==> src/rtl/pe_pkg.sv <==
// Shared types and arithmetic helpers for the processing-element column datapath.
// The saturating adder works on 64-bit sign-extended operands and clamps to a w-bit range.
package pe_pkg;

  localparam int SUM_W_DEF = 24;

  typedef enum logic {
    IDLE  = 1'b0,
    ACCUM = 1'b1
  } drain_state_e;

  typedef struct packed {
    logic               sat;
    logic signed [63:0] val;
  } sat_res_t;

  // Operands must already be sign-extended to 64 bits; w is at most 63.
  function automatic sat_res_t sat_add(input logic signed [63:0] a,
                                       input logic signed [63:0] b,
                                       input int                 w);
    logic signed [64:0] s;
    logic signed [64:0] hi;
    logic signed [64:0] lo;
    sat_res_t           r;
    s     = {a[63], a} + {b[63], b};
    hi    = (65'sd1 <<< (w - 1)) - 65'sd1;
    lo    = -(65'sd1 <<< (w - 1));
    r.sat = 1'b0;
    r.val = s[63:0];
    if (s > hi) begin
      r.sat = 1'b1;
      r.val = hi[63:0];
    end else if (s < lo) begin
      r.sat = 1'b1;
      r.val = lo[63:0];
    end
    return r;
  endfunction

endpackage

==> src/rtl/psum_fifo.sv <==
// Result FIFO for the partial-sum drain: circular buffer with an occupancy counter.
// The head entry is presented combinationally; an empty FIFO presents zero.
module psum_fifo #(
  parameter int W     = 33,
  parameter int DEPTH = 8
) (
  input  logic                         clock,
  input  logic                         reset,
  input  logic                         i_push,
  input  logic [W-1:0]                 i_data,
  input  logic                         i_pop,
  output logic [W-1:0]                 o_data,
  output logic                         o_full,
  output logic                         o_empty,
  output logic [$clog2(DEPTH+1)-1:0]   o_level
);

  localparam int PTR_W = $clog2(DEPTH);
  localparam int LVL_W = $clog2(DEPTH + 1);

  logic [W-1:0]     mem [DEPTH];
  logic [PTR_W-1:0] wr_q, wr_d;
  logic [PTR_W-1:0] rd_q, rd_d;
  logic [LVL_W-1:0] lvl_q, lvl_d;

  always_ff @(posedge clock or posedge reset) begin
    if (reset) begin
      wr_q  <= '0;
      rd_q  <= '0;
      lvl_q <= '0;
    end else begin
      wr_q  <= wr_d;
      rd_q  <= rd_d;
      lvl_q <= lvl_d;
    end
  end

  // DEPTH is a power of two, so pointer increments wrap on their own.
  always_comb begin
    wr_d  = wr_q;
    rd_d  = rd_q;
    lvl_d = lvl_q;
    if (i_push) wr_d = wr_q + PTR_W'(1);
    if (i_pop)  rd_d = rd_q + PTR_W'(1);
    case ({i_push, i_pop})
      2'b10:   lvl_d = lvl_q + LVL_W'(1);
      2'b01:   lvl_d = lvl_q - LVL_W'(1);
      default: lvl_d = lvl_q;
    endcase
  end

  always_ff @(posedge clock) begin
    if (i_push) mem[wr_q] <= i_data;
  end

  assign o_full  = (lvl_q == LVL_W'(DEPTH));
  assign o_empty = (lvl_q == '0);
  assign o_level = lvl_q;
  assign o_data  = o_empty ? '0 : mem[rd_q];

endmodule

==> src/rtl/psum_drain.sv <==
// Column-tail drain: accumulates partial-sum beats of one output group with saturation
// and queues each finished {sat, result} for the writeback path.
module psum_drain
  import pe_pkg::*;
#(
  parameter int SUM_W = SUM_W_DEF,
  parameter int ACC_W = 32,
  parameter int DEPTH = 8
) (
  input  logic                       clock,
  input  logic                       reset,
  input  logic                       i_valid,
  input  logic [SUM_W-1:0]           i_sum,
  input  logic                       i_last,
  input  logic                       i_clear,
  output logic                       o_in_ready,
  output logic                       o_valid,
  output logic [ACC_W-1:0]           o_data,
  output logic                       o_sat,
  input  logic                       i_ready,
  output logic [$clog2(DEPTH+1)-1:0] o_level,
  output logic                       o_busy
);

  localparam int LVL_W = $clog2(DEPTH + 1);

  drain_state_e       state_q, state_d;
  logic [ACC_W-1:0]   acc_q, acc_d;
  logic               sat_q, sat_d;
  logic [ACC_W-1:0]   base_acc;
  logic signed [63:0] acc_ext, sum_ext;
  sat_res_t           add_res;
  logic               grp_sat;
  logic               accept, push, pop;
  logic               fifo_full, fifo_empty;
  logic [ACC_W:0]     push_data, head_data;
  logic [LVL_W-1:0]   fifo_level;
  logic               unused_hi;

  always_ff @(posedge clock or posedge reset) begin
    if (reset) begin
      state_q <= IDLE;
      acc_q   <= '0;
      sat_q   <= 1'b0;
    end else begin
      state_q <= state_d;
      acc_q   <= acc_d;
      sat_q   <= sat_d;
    end
  end

  assign accept = i_valid && !fifo_full;
  assign pop    = !fifo_empty && i_ready;

  always_comb begin
    state_d  = state_q;
    acc_d    = acc_q;
    sat_d    = sat_q;
    push     = 1'b0;
    // A new group starts from zero regardless of any stale accumulator contents.
    base_acc = (state_q == ACCUM) ? acc_q : '0;
    acc_ext  = {{(64-ACC_W){base_acc[ACC_W-1]}}, base_acc};
    sum_ext  = {{(64-SUM_W){i_sum[SUM_W-1]}}, i_sum};
    add_res  = sat_add(acc_ext, sum_ext, ACC_W);
    grp_sat  = ((state_q == ACCUM) && sat_q) || add_res.sat;
    if (i_clear) begin
      state_d = IDLE;
      acc_d   = '0;
      sat_d   = 1'b0;
    end else if (accept) begin
      if (i_last) begin
        push    = 1'b1;
        state_d = IDLE;
        acc_d   = '0;
        sat_d   = 1'b0;
      end else begin
        state_d = ACCUM;
        acc_d   = add_res.val[ACC_W-1:0];
        sat_d   = grp_sat;
      end
    end
  end

  assign push_data = {grp_sat, add_res.val[ACC_W-1:0]};
  // Clamped results are pure sign extension above ACC_W.
  assign unused_hi = ^add_res.val[63:ACC_W];

  psum_fifo #(
    .W     (ACC_W + 1),
    .DEPTH (DEPTH)
  ) u_fifo (
    .clock   (clock),
    .reset   (reset),
    .i_push  (push),
    .i_data  (push_data),
    .i_pop   (pop),
    .o_data  (head_data),
    .o_full  (fifo_full),
    .o_empty (fifo_empty),
    .o_level (fifo_level)
  );

  assign o_in_ready      = !fifo_full;
  assign o_valid         = !fifo_empty;
  assign {o_sat, o_data} = head_data;
  assign o_level         = fifo_level;
  assign o_busy          = (state_q == ACCUM);

endmodule

==> config.mk <==
export PLATFORM = ihp-sg13g2
export DESIGN_NAME = psum_drain
export DESIGN_NICKNAME = d
export VERILOG_FILES = /design/src/rtl/pe_pkg.sv /design/src/rtl/psum_fifo.sv /design/src/rtl/psum_drain.sv
export SDC_FILE = /design/constraint.sdc
export NUM_CORES = 1
export LEC_CHECK = 0
export BUFFER_PORTS_ARGS = -buffer_cell sg13g2_buf_4
export CORE_MARGIN = 25
export CORE_UTILIZATION = 55
export DETAILED_ROUTE_END_ITERATION = 8
export PLACE_DENSITY = 0.8
export SYNTH_ARGS = -nofsm -noshare
export SYNTH_HDL_FRONTEND = slang
export SYNTH_SLANG_ARGS = --single-unit
export TNS_END_PERCENT = 30
==> constraint.sdc <==
create_clock -name clock -period 3.1 [get_ports clock]
set_input_delay 0.62 -clock clock [delete_from_list [all_inputs] [get_ports clock]]
set_output_delay 0.62 -clock clock [all_outputs]
set_load 0.1 [all_outputs]
Word-level counts from Yosys, hierarchy flattened
Memory sizes are Yosys's and may differ from the RTL's.
Index checks and enable logic that the tools add are counted.
{"block": "word_totals", "register_bits": 44, "mem_bits_rw": 264, "input_bits": 30, "output_inout_bits": 40, "elab_cells": 45, "mem_count": 1}
{"memory": "u_fifo.mem", "words": 8, "word_bits": 33, "read_ports": 1, "rd_clocked_by_memory_dff": 0, "write_ports": 1, "line": "psum_fifo.sv:21", "text": "logic [W-1:0] mem [DEPTH];"}
{"block": "classes", "addsub": 5, "order_cmp": 2, "eq_ne": 3, "mux": 19, "reduce_logical": 9}
{"op": "$mux W65", "n": 2}
{"op": "$mux W32", "n": 4}
{"op": "$add A32 B24 Y33", "n": 1}
{"op": "$gt A33 B32 Y1 const B", "n": 1}
{"op": "$lt A33 B32 Y1 const B", "n": 1}
{"op": "$mux W33", "n": 1}
{"op": "$mux W1", "n": 11}
{"op": "$pmux W4 S2", "n": 1}
{"op": "$add A3 B1 Y3 const B", "n": 2}
{"op": "$add A4 B1 Y4 const B", "n": 1}
{"op": "$eq A4 B4 Y1 const B", "n": 1}
{"op": "$logic_not A4 Y1", "n": 1}
{"op": "$reduce_bool A2 Y1", "n": 2}
{"op": "$sub A4 B1 Y4 const B", "n": 1}
{"op": "$logic_and A1 B1 Y1", "n": 3}
{"op": "$eq A2 B1 Y1 const B", "n": 1}
{"op": "$eq A2 B2 Y1 const B", "n": 1}
{"op": "$logic_not A1 Y1", "n": 2}
{"op": "$logic_or A1 B1 Y1", "n": 1}

Depth between registers and ports, before layout
Gate-level depths: netlist (run 1).
{"block": "logic_depth", "depth_word": 9, "depth_mapped": 18, "ltp_nobuf": 10}

Cells and area by module
From an unflattened synthesis (run 1), not the netlist that was laid out.
{"block": "unflattened", "hier_cells": 1400, "hier_area_um2": 30266.0}
{"mod": "psum_fifo", "instances": 1, "cells_each": 807, "area_each_um2": 22965.4, "seq_area_each_um2": 13422.9}
{"mod": "psum_drain", "instances": 1, "cells_each": 593, "area_each_um2": 7300.6, "seq_area_each_um2": 1665.6}

Worst setup path after synthesis (run 1)
OpenSTA, ideal clock, no wires.
{"block": "synth_timing", "kind": "register -> register", "startpoint": "register u_fifo.lvl_q[0], in the netlist u_fifo.o_level[0]", "endpoint": "memory u_fifo.mem[7][27]", "t_arrival_ps": 2355, "slack_ps": 619, "path_stages_with_launch": 16, "cell_sequence": "dfrbpq_1 buf_1 nor3_1 nand2_1 and3_1 buf_2 and2_1 buf_2 nand3_1 buf_2 or2_1 buf_1 buf_2 buf_1 a21oi_1 o21ai_1"}
{"block": "synth_via", "elab_chain_len": 7}
{"item": "start, declared", "line": "psum_fifo.sv:24", "text": "logic [LVL_W-1:0] lvl_q, lvl_d;"}
{"item": "start signal, assigned", "line": "psum_fifo.sv:34", "text": "lvl_q <= lvl_d;"}
{"item": "$eq A4 B4 Y1", "line": "psum_fifo.sv:56", "text": "assign o_full = (lvl_q == LVL_W'(DEPTH));"}
{"item": "$logic_not A1 Y1"}
{"item": "net o_in_ready", "line": "psum_drain.sv:16", "text": "output logic o_in_ready,"}
{"item": "$logic_and A1 B1 Y1", "line": "psum_drain.sv:52", "text": "assign accept = i_valid && !fifo_full;"}
{"item": "$mux W1", "line": "psum_drain.sv:70", "text": "end else if (accept) begin"}
{"item": "$mux W1", "line": "psum_drain.sv:66", "text": "if (i_clear) begin"}
{"item": "$mux W1", "line": "psum_fifo.sv:53", "text": "if (i_push) mem[wr_q] <= i_data;"}
{"item": "$mux W1 (not written as such)", "line": "psum_fifo.sv:53"}
{"item": "end, declared", "line": "psum_fifo.sv:21"}
The timed path passes the listed nets, and every way through them passes these cells.

Worst setup path after layout (run 1)
{"block": "layout_timing", "startpoint": "register acc_q[12]", "endpoint": "memory u_fifo.mem[4][21]"}
{"block": "layout_via", "elab_chain_len": 5, "elab_cells_between_ends": 6}
{"item": "start, declared", "line": "psum_drain.sv:28", "text": "logic [ACC_W-1:0] acc_q, acc_d;"}
{"item": "start signal, assigned", "line": "psum_drain.sv:43", "text": "acc_q <= '0;"}
{"item": "start signal, assigned", "line": "psum_drain.sv:47", "text": "acc_q <= acc_d;"}
{"item": "$mux W32 *", "line": "psum_drain.sv:61", "text": "base_acc = (state_q == ACCUM) ? acc_q : '0;"}
{"item": "$add A32 B24 Y33 *", "line": "pe_pkg.sv:25", "text": "s = {a[63], a} + {b[63], b};"}
{"item": "$lt A33 B32 Y1", "line": "pe_pkg.sv:33", "text": "end else if (s < lo) begin"}
{"item": "$mux W65", "line": "pe_pkg.sv:33"}
{"item": "$mux W65 *", "line": "pe_pkg.sv:30", "text": "if (s > hi) begin"}
Every way passes the cells marked *; elsewhere a longest branch is shown, timed or not.

==> flow_summary.yaml, run 1 <==
sta:
  min_period_ns: 2.798
  clock.fmax_mhz: 357.4
  fin_skew_ns: 0.008562
  slew_headroom_pct: 74.17
  drv_fanout: 0
  worst_pin_slew_ns: 0.6475
  slew_violations: 0
  hold_viol_final: 0
  period_share_pct: 90.27
  setup_tns_ns: 0
  rsz0062_at_grt: "false"
  setup_viol: 0
synth:
  synth_top_cells_by_area: "dfrbpq_1 46%, mux4_1 7.6%, o21ai_1 7.0%"
  ys.flop_type: "dfrbpq_1"
  yosysTopAreaCell: "dfrbpq_1"
  synth_cell_types: 41
  ys_warn_count: 1
  synth-compound-area-share_pct: 15.09
  synth_cells: 1962
  synth_xor_area_share_pct: 2.236
  synth_commonest_cells: "308 x dfrbpq_1, 289 x nand2_1, 254 x o21ai_1"
  synthMuxAreaShare_pct: 8.855
  synth_top_area_share_pct: 45.57
  avgSynthCellArea_um2: 16.88
  yosysMostFrequentCell: "dfrbpq_1"
  synth_comb_area_leader: "simple AND/OR/NAND/NOR gates"
  syn_area_um2: 33120
  ys_seq_area_share_pct: 45.57
  ys_ff_latch: 308
  yosys.area_share.simple_pct: 17.01
grt:
  track_usage_pct: 9.326
  grt.overflow.total: 0
  grt_max_degree: 9
  antenna_found_initial: 0
  grt_pass1_vias: 14830
  grt_pass1_wl_um: 100400
floorplanning:
  pin_count: 70
  num_rows: 64
  core_um2: 59220
  nWellTaps: 0
  fp.dieH_um: 295.4
  die_w_um: 295.4
  dieArea_um2: 87250
  start_util_pct: 55.92
worst_setup_path:
  worstPathCellList: "buf_1, xnor2_1, nor3_1, a221oi_1, nor2_1, a22oi_1, o21ai_1, a221oi_1, buf_1, buf_1, nor3_1, o21ai_1, nand3_1"
  timing_worst_setup_path_type: "flip-flop to flip-flop"
  crit_family: "compound AO/OA/AOI/OAI gates"
  end_kind: "flip-flop"
  path_buf_inv: 3
  slowest_stage: "a221oi_1"
  cp.required_ns: 3.27
  cp-start-kind: "flip-flop"
  critPathMostFrequentCell: "buf_1"
  rrSetupSlack_ns: 0.30
  crit_fanout: 8
  worstPathArrival_ns: 2.97
  max_stage_delay_ns: 0.54
pwr:
  power_uw: 15890
  vdd_drop_max_v: 0.01256
  powerDensity_nw_per_um2: 434.0
  leakage_uw: 1.638
drt:
  dr_wl_metal4_um: 2628
  dr.pass1.iters: 4
  drtIter0Drc: 948
  antenna_left: 0
  vias_per_cell: 6.429
  drt-total-wl_um: 63670
  detail_route.wl_per_cell_um: 27.54
  wl_metal3_um: 27700
  route.detailed.drc: 0
  vias: 14870
  wl_metal2_um: 33280
finish:
  diodes: 0
  fin_cells: 2312
  layout-drive-gt1-share_pct: 7.872
  num-nets-final: 2342
  area_growth_syn_to_layout_pct: 10.57
run:
  drv_cap: 0
clock_tree:
  clock_path_buffers: 3
  root_buffer: "buf_8"
  htreeDepth: 3
  holdBufCountCts: 0
  cts_buffers: 48
  insertion_delay_ns: 0.31
  postCtsSetupRepairBufs: 0
  cts-resized-gates: 0
  clk_pin_slew_ns: 0.02
  tritoncts: "built"
  clock-sinks: 308
placement:
  dp_hpwl_um: 49800
  place_congestion: 0.4731
  place_inst: 2262
  portBuffers: 69
min_path:
  hold_path_class: "flip-flop to flip-flop"
outcome:
  status: "completed"
==> placed cells by master, fill, tap and decap left out, types with 6 or more instances in the layout <==
master,instances
a21o_1,16
a21oi_1,81
a21oi_2,21
a221oi_1,30
a22oi_1,92
and2_1,23
and3_1,11
and4_1,7
buf_1,210
buf_16,40
buf_2,18
buf_4,69
buf_8,11
dfrbpq_1,308
inv_1,94
mux2_1,23
mux4_1,66
nand2_1,289
nand2b_1,41
nand3_1,50
nand3b_1,7
nand4_1,15
nor2_1,86
nor2b_1,13
nor3_1,56
nor3_2,8
nor4_1,7
o21ai_1,254
or2_1,17
or3_1,17
tiehi,264
xnor2_1,45
xor2_1,6
==> report_power, final <==
group          total (uW)  internal (uW)  switching [uW]
registers            7670           7180             484
clock network        3220           2080            1130
logic                5010           2060            2950
==> path summary, 6_finish.rpt <==
path	from	to	cells past startpoint
min in group asynchronous	reset	acc_q[21]	2
max	acc_q[12]	u_fifo.mem[4][21]	13
max reg2reg	acc_q[12]	u_fifo.mem[4][21]	13
max in group asynchronous	reset	acc_q[25]	4
min	u_fifo.mem[1][2]	u_fifo.mem[1][2]	2
min reg2reg	u_fifo.mem[1][2]	u_fifo.mem[1][2]	2
==> area by class of cell <==
type | instances | area, um2
fillers | 2971 | 22610
flip-flops and latches | 308 | 15090
multi-input cells | 1294 | 14300
repair buffers | 299 | 2736
clock buffers | 49 | 2027
tie cells | 264 | 1916
inverters | 97 | 533.4
clock inverters | 1 | 10.89
==> tightest hold or removal path, cell delays in order, from the launching register on <==
cell and delay (ns):
dfrbpq_1 0.17, nand2_1 0.04, o21ai_1 0.04
==> flip-flops by register name (all words and copies together), names as in the netlist <==
register and flops:
u_fifo.wr_q 3, o_busy 1, u_fifo.mem 264, sat_q 1, u_fifo.o_level 4, acc_q 32, u_fifo.rd_q 3
==> metal layers <==
layer / GRT usage (%) / vias to the layer above / share of wire (%)
Metal2: 23.59 / 6911 / 52
Metal3: 14.54 / 453 / 44
Metal5: 0 / - / 0.10
Metal4: 0.09187 / 8 / 4.1
Metal1: - / 7493 / -
==> stage by stage <==
step | instance area (um2) | hold WS, ns | setup slack [ns] | utilization [%]
2_1_floorplan | 35030 | 0.2619 | 0.6187 | -
3_3_place_gp | 34580 | 0.2709 | 0.1380 | 58.39
3_5_place_dp | 34580 | 0.2762 | 0.04189 | 58.39
4_1_cts | 36620 | 0.2833 | 0.3417 | 61.83
5_1_grt | 36620 | 0.2925 | 0.07554 | 61.83
6_report | 36620 | 0.2797 | 0.3016 | 61.83
==> kinds of logic after synthesis <==
family | count (synthesis)
AO/OA/AOI/OAI | 495
other | 1
AND/OR/NAND/NOR | 659
XOR/XNOR | 51
flip-flops | 308
buffers and inverters | 359
multiplexers | 89
Note: power is estimated with default switching activity, not from simulation.
==> inputs of run 2 (changes only) <==
==> constraint.sdc (replaced) <==
create_clock -name clock -period 3.1 [get_ports clock]
set_input_delay 0.93 -clock clock [delete_from_list [all_inputs] [get_ports clock]]
set_output_delay 0.93 -clock clock [all_outputs]
set_load 0.1 [all_outputs]
==> flow_summary.yaml, run 2 (same netlist as run 1, synthesis figures left out) <==
sta:
  layout_setup_ws_ns: 0.1014
  rsz0062_at_grt: "false"
  slew_violations: 0
  drv_fanout: 0
  fin_skew_ns: 0.008430
  setup_viol: 0
  hold_viol_final: 0
  period_share_pct: 96.73
  setup_tns_ns: 0
  min_period_ns: 2.999
  whs_ns: 0.2818
  clock.fmax_mhz: 333.5
  slew_headroom_pct: 82.27
  worst_pin_slew_ns: 0.4446
placement:
  place_congestion: 0.4771
  dpl_cell_area_um2: 35010
  place_ws_ns: -0.1003
  portBuffers: 69
  place_inst: 2287
  dp_hpwl_um: 50330
floorplanning:
  core_um2: 59220
  num_rows: 64
  start_util_pct: 55.92
  nWellTaps: 0
  pin_count: 70
  dieArea_um2: 87250
  die_w_um: 295.4
  fp.dieH_um: 295.4
worst_setup_path:
  timing_worst_setup_path_type: "input pin to flip-flop"
  cp-start-kind: "input pin"
  crit_fanout: 8
  end_kind: "flip-flop"
  cp.required_ns: 3.26
  worstPathArrival_ns: 3.15
clock_tree:
  insertion_delay_ns: 0.31
  clock_path_buffers: 3
  clock-sinks: 308
  cts_buffers: 48
  holdBufCountCts: 0
  htreeDepth: 3
  clk_pin_slew_ns: 0.03
  postCtsSetupRepairBufs: 0
  root_buffer: "buf_8"
  tritoncts: "built"
  cts-resized-gates: 0
pwr:
  p_int_uw: 11350
  pwr-share-seq_pct: 48.1
  p_sw_uw: 4592
  vdd_drop_max_v: 0.01495
  leakage_uw: 1.631
  power_switching_share_pct: 28.81
  p_clk_share_pct: 20.2
  combPwrFrac_pct: 31.7
  powerDensity_nw_per_um2: 430.3
finish:
  diodes: 0
  design_area_um2: 37040
  largest_register: "u_fifo.mem"
  multiInputGateArea_um2: 14300
  ff_latch_area_um2: 15090
  fin_cells: 2337
  layout-drive-gt1-share_pct: 9.542
  largest_register_ffs: 264
  layout_commonest_cell: "dfrbpq_1"
  fillers: 2890
  area_growth_syn_to_layout_pct: 11.86
  layout_common_cells: "308 x dfrbpq_1, 289 x nand2_1, 264 x tiehi"
  num-nets-final: 2367
grt:
  metal2_usage_pct: 23.84
  grt_pass1_vias: 15170
  grt_max_degree: 9
  grt.overflow.total: 0
  track_usage_pct: 9.467
  grt_most_used_layer: "Metal2"
  grtUsagemetal3_pct: 14.52
  antenna_found_initial: 0
  metal4_usage_pct: 0.5029
  grt_pass1_wl_um: 102000
drt:
  antenna_left: 0
  vias_per_cell: 6.453
  detail_route.wl_per_cell_um: 27.79
  dr.pass1.iters: 5
  drtIter0Drc: 1039
  route.detailed.drc: 0
  vias: 15080
  drt-total-wl_um: 64930
min_path:
  hold_path_class: "flip-flop to flip-flop"
outcome:
  status: "completed"
run:
  drv_cap: 0
run 2: cell count changes in the layout (fill, tap and decap cells not counted):
| cell | before | now |
|---|---|---|
| buf_1 | 210 | 194 |
| buf_2 | 18 | 39 |
| buf_4 | 69 | 82 |
| buf_8 | 11 | 18 |
run 2: per-stage QoR:
| stage | utilization, % | total power [uW] |
|---|---|---|
| 4_1_cts | 62.55 | 15960 |
| 2_1_floorplan | - | 11470 |
| 6_report | 62.55 | 15940 |
| 3_3_place_gp | 59.11 | 12550 |
| 3_5_place_dp | 59.11 | 12730 |
| 5_1_grt | 62.55 | 16520 |
run 2: final cells by class:
class                      count  share of cell area [%]
clock buffer                  49                   5.471
clock inverter                 1                 0.02939
inverter                      97                   1.440
multi-input combinational   1294                   38.61
sequential                   308                   40.73
tie                          264                   5.172
timing repair buffer         324                   8.542
run 2: critical path, stage by stage:
cell	delay, ns
buf_4	0.08
a22oi_1	0.13
a221oi_1	0.16
nor4_2	0.11
o21ai_1	0.27
a22oi_1	0.16
o21ai_1	0.31
a21o_1	0.29
or2_1	0.23
nand2_1	0.10
buf_1	0.23
a22oi_1	0.15
run 2: per-layer routing:
metal   routed length (um)  share of wire, %  vias up
Metal5                  67              0.10        -
Metal3               27680                43      556
Metal1                   -                 -     7559
Metal2               33560                52     6959
Metal4                3618               5.6        6
run 2: final timing paths:
| kind | start | cells after the start | slack [ns] | to |
|---|---|---|---|---|
| min in group asynchronous | reset | 2 | 1.04 | acc_q[2] |
| worst min-delay path | u_fifo.mem[7][31] | 2 | 0.28 | u_fifo.mem[7][31] |
| worst max-delay path | i_sum[1] | 12 | 0.10 | u_fifo.mem[5][18] |
| worst min register to register | u_fifo.mem[7][31] | 2 | 0.28 | u_fifo.mem[7][31] |
| worst max register to register | o_busy | 12 | 0.31 | u_fifo.mem[5][18] |
| max in group asynchronous | reset | 4 | 1.56 | u_fifo.o_level[1] |
run 2: power by group through the flow:
stage	registers [uW]	clock network, uW	logic [uW]
6_report	7670	3220	5050
5_1_grt	7770	3360	5380
4_1_cts	7680	3220	5050
3_5_place_dp	7710	0	5020
3_3_place_gp	7650	0	4900
2_1_floorplan	7530	0	3930
==> inputs of run 3 (changes only) <==
--- a/config.mk
+++ b/config.mk
@@ -7,9 +7,9 @@
 export LEC_CHECK = 0
 export BUFFER_PORTS_ARGS = -buffer_cell sg13g2_buf_4
 export CORE_MARGIN = 25
-export CORE_UTILIZATION = 55
+export CORE_UTILIZATION = 35
 export DETAILED_ROUTE_END_ITERATION = 8
-export PLACE_DENSITY = 0.8
+export PLACE_DENSITY = 0.57
 export SYNTH_ARGS = -nofsm -noshare
 export SYNTH_HDL_FRONTEND = slang
 export SYNTH_SLANG_ARGS = --single-unit
==> flow_summary.yaml, run 3 (same netlist as run 1, synthesis figures left out) <==
sta:
  setup_tns_ns: 0
  hold_viol_final: 0
  rsz0062_at_grt: "false"
  min_period_ns: 2.922
  slew_headroom_pct: 82.54
  drv_fanout: 0
  slew_violations: 0
  period_share_pct: 94.27
  fin_skew_ns: 0.006135
  worst_pin_slew_ns: 0.4378
  clock.fmax_mhz: 342.2
  setup_viol: 0
  layout_setup_ws_ns: 0.1778
floorplanning:
  nWellTaps: 0
  fp.dieH_um: 357.6
  core_um2: 92750
  start_util_pct: 35.70
  die_w_um: 357.6
  pin_count: 70
  num_rows: 80
  dieArea_um2: 127900
clock_tree:
  tritoncts: "built"
  clock_path_buffers: 3
  root_buffer: "buf_16"
  insertion_delay_ns: 0.27
  cts-resized-gates: 0
  cts_buffers: 48
  clk_pin_slew_ns: 0.02
  clock-sinks: 308
  htreeDepth: 3
worst_setup_path:
  rrSetupSlack_ns: 0.52
  worstRegToRegCells: 13
  worstPathCellList: "buf_4, a22oi_1, a221oi_1, nor4_2, o21ai_1, buf_1, a221oi_1, or3_1, and4_1, a21oi_1, o21ai_1, buf_8, a22oi_1"
  crit_fanout: 8
  r2r_start: "o_busy"
  slowest_stage: "a221oi_1"
  max_stage_delay_ns: 0.34
  cp-start-kind: "input pin"
  timing_worst_setup_path_type: "input pin to flip-flop"
  crit_family: "compound AO/OA/AOI/OAI gates"
  rr_endpoint: "u_fifo.mem[7][30]"
  end_kind: "flip-flop"
  crit_end: "u_fifo.mem[1][14]"
  path_buf_inv: 3
  crit_start: "i_sum[1]"
  cp.required_ns: 3.23
  worstPathArrival_ns: 3.05
  cp.depth: 13
finish:
  layout_commonest_cell: "dfrbpq_1"
  diodes: 0
  num-nets-final: 2362
  final_util_pct: 40.20
  largest_register: "u_fifo.mem"
  layout-drive-gt1-share_pct: 9.434
  largest_register_ffs: 264
  layout_common_cells: "308 x dfrbpq_1, 289 x nand2_1, 264 x tiehi"
  area_growth_syn_to_layout_pct: 12.60
drt:
  route.detailed.drc: 0
  drt-total-wl_um: 67930
  dr.pass1.iters: 5
  vias_per_cell: 6.164
  antenna_left: 0
  vias: 14370
  detail_route.wl_per_cell_um: 29.13
  drtIter0Drc: 714
pwr:
  leakage_uw: 3.666
  power_uw: 16170
  vdd_drop_max_v: 0.02101
  powerDensity_nw_per_um2: 433.6
grt:
  grt_pass1_vias: 15030
  antenna_found_initial: 0
  grt_max_degree: 9
  grt_pass1_wl_um: 104400
  track_usage_pct: 6.866
  grt.overflow.total: 0
placement:
  dp_hpwl_um: 53290
  place_congestion: 0.4854
  portBuffers: 69
  place_ws_ns: -0.1100
outcome:
  status: "completed"
min_path:
  hold_path_class: "flip-flop to flip-flop"
run:
  drv_cap: 0
-- run 3: cell types whose count changed in the layout (fill, tap and decap cells not counted) --
cell	before	now
buf_2	39	28
buf_1	194	192
buf_16	40	49
buf_8	18	14
buf_4	82	85
-- run 3: worst min-delay path by stage --
stage	end	cells after the start	slack (ns)	startpoint
2_1_floorplan	u_fifo.mem[1][13]	2	0.26	u_fifo.mem[1][13]
3_3_place_gp	u_fifo.mem[5][2]	2	0.27	u_fifo.mem[5][2]
3_5_place_dp	u_fifo.mem[6][1]	2	0.28	u_fifo.mem[6][1]
4_1_cts	u_fifo.mem[5][20]	2	0.28	u_fifo.mem[5][20]
5_1_grt	acc_q[31]	2	0.29	acc_q[31]
6_report	u_fifo.mem[5][13]	2	0.28	u_fifo.mem[5][13]
-- run 3: power by group --
part | total [uW] | switching, uW | internal [uW]
registers | 7660 | 481 | 7180
clock network | 3490 | 1190 | 2300
logic | 5010 | 2920 | 2090
total | 16200 | 4590 | 11600
-- run 3: layer usage --
layer   wire length [um]  up-vias  track usage (%)
Metal1                 -     7515                -
Metal4              1274        6          0.06937
Metal5                18        -                0
Metal2             33310     6603            15.23
Metal3             33340      250            12.39
-- run 3: tightest hold or removal path, stage by stage (launching register included) --
cell	delay, ns
dfrbpq_1	0.17
nand2_1	0.03
o21ai_1	0.04
-- run 3: cell type report --
type	instances	area, um2
sequential	308	15090
multi-input combinational	1294	14300
inverter	97	533.4
clock inverter	1	10.89
clock buffer	49	2223
fill	5747	55460
timing repair buffer	319	3211
tie	264	1916
-- run 3: repair_timing --
action                     4_1_cts  5_1_grt
setup buffers                    0        2
hold buffers                     0        0
setup endpoints to repair        0       15
-- run 3: through the flow --
step,std cells,hold WS (ns),instance area [um2]
finish,2332,0.2806,37290
global route,2332,0.2927,37290
CTS,2330,0.2836,37270
detailed placement,2280,0.2767,35040
global placement,2280,0.2704,35040
floorplan,2225,0.2619,35030
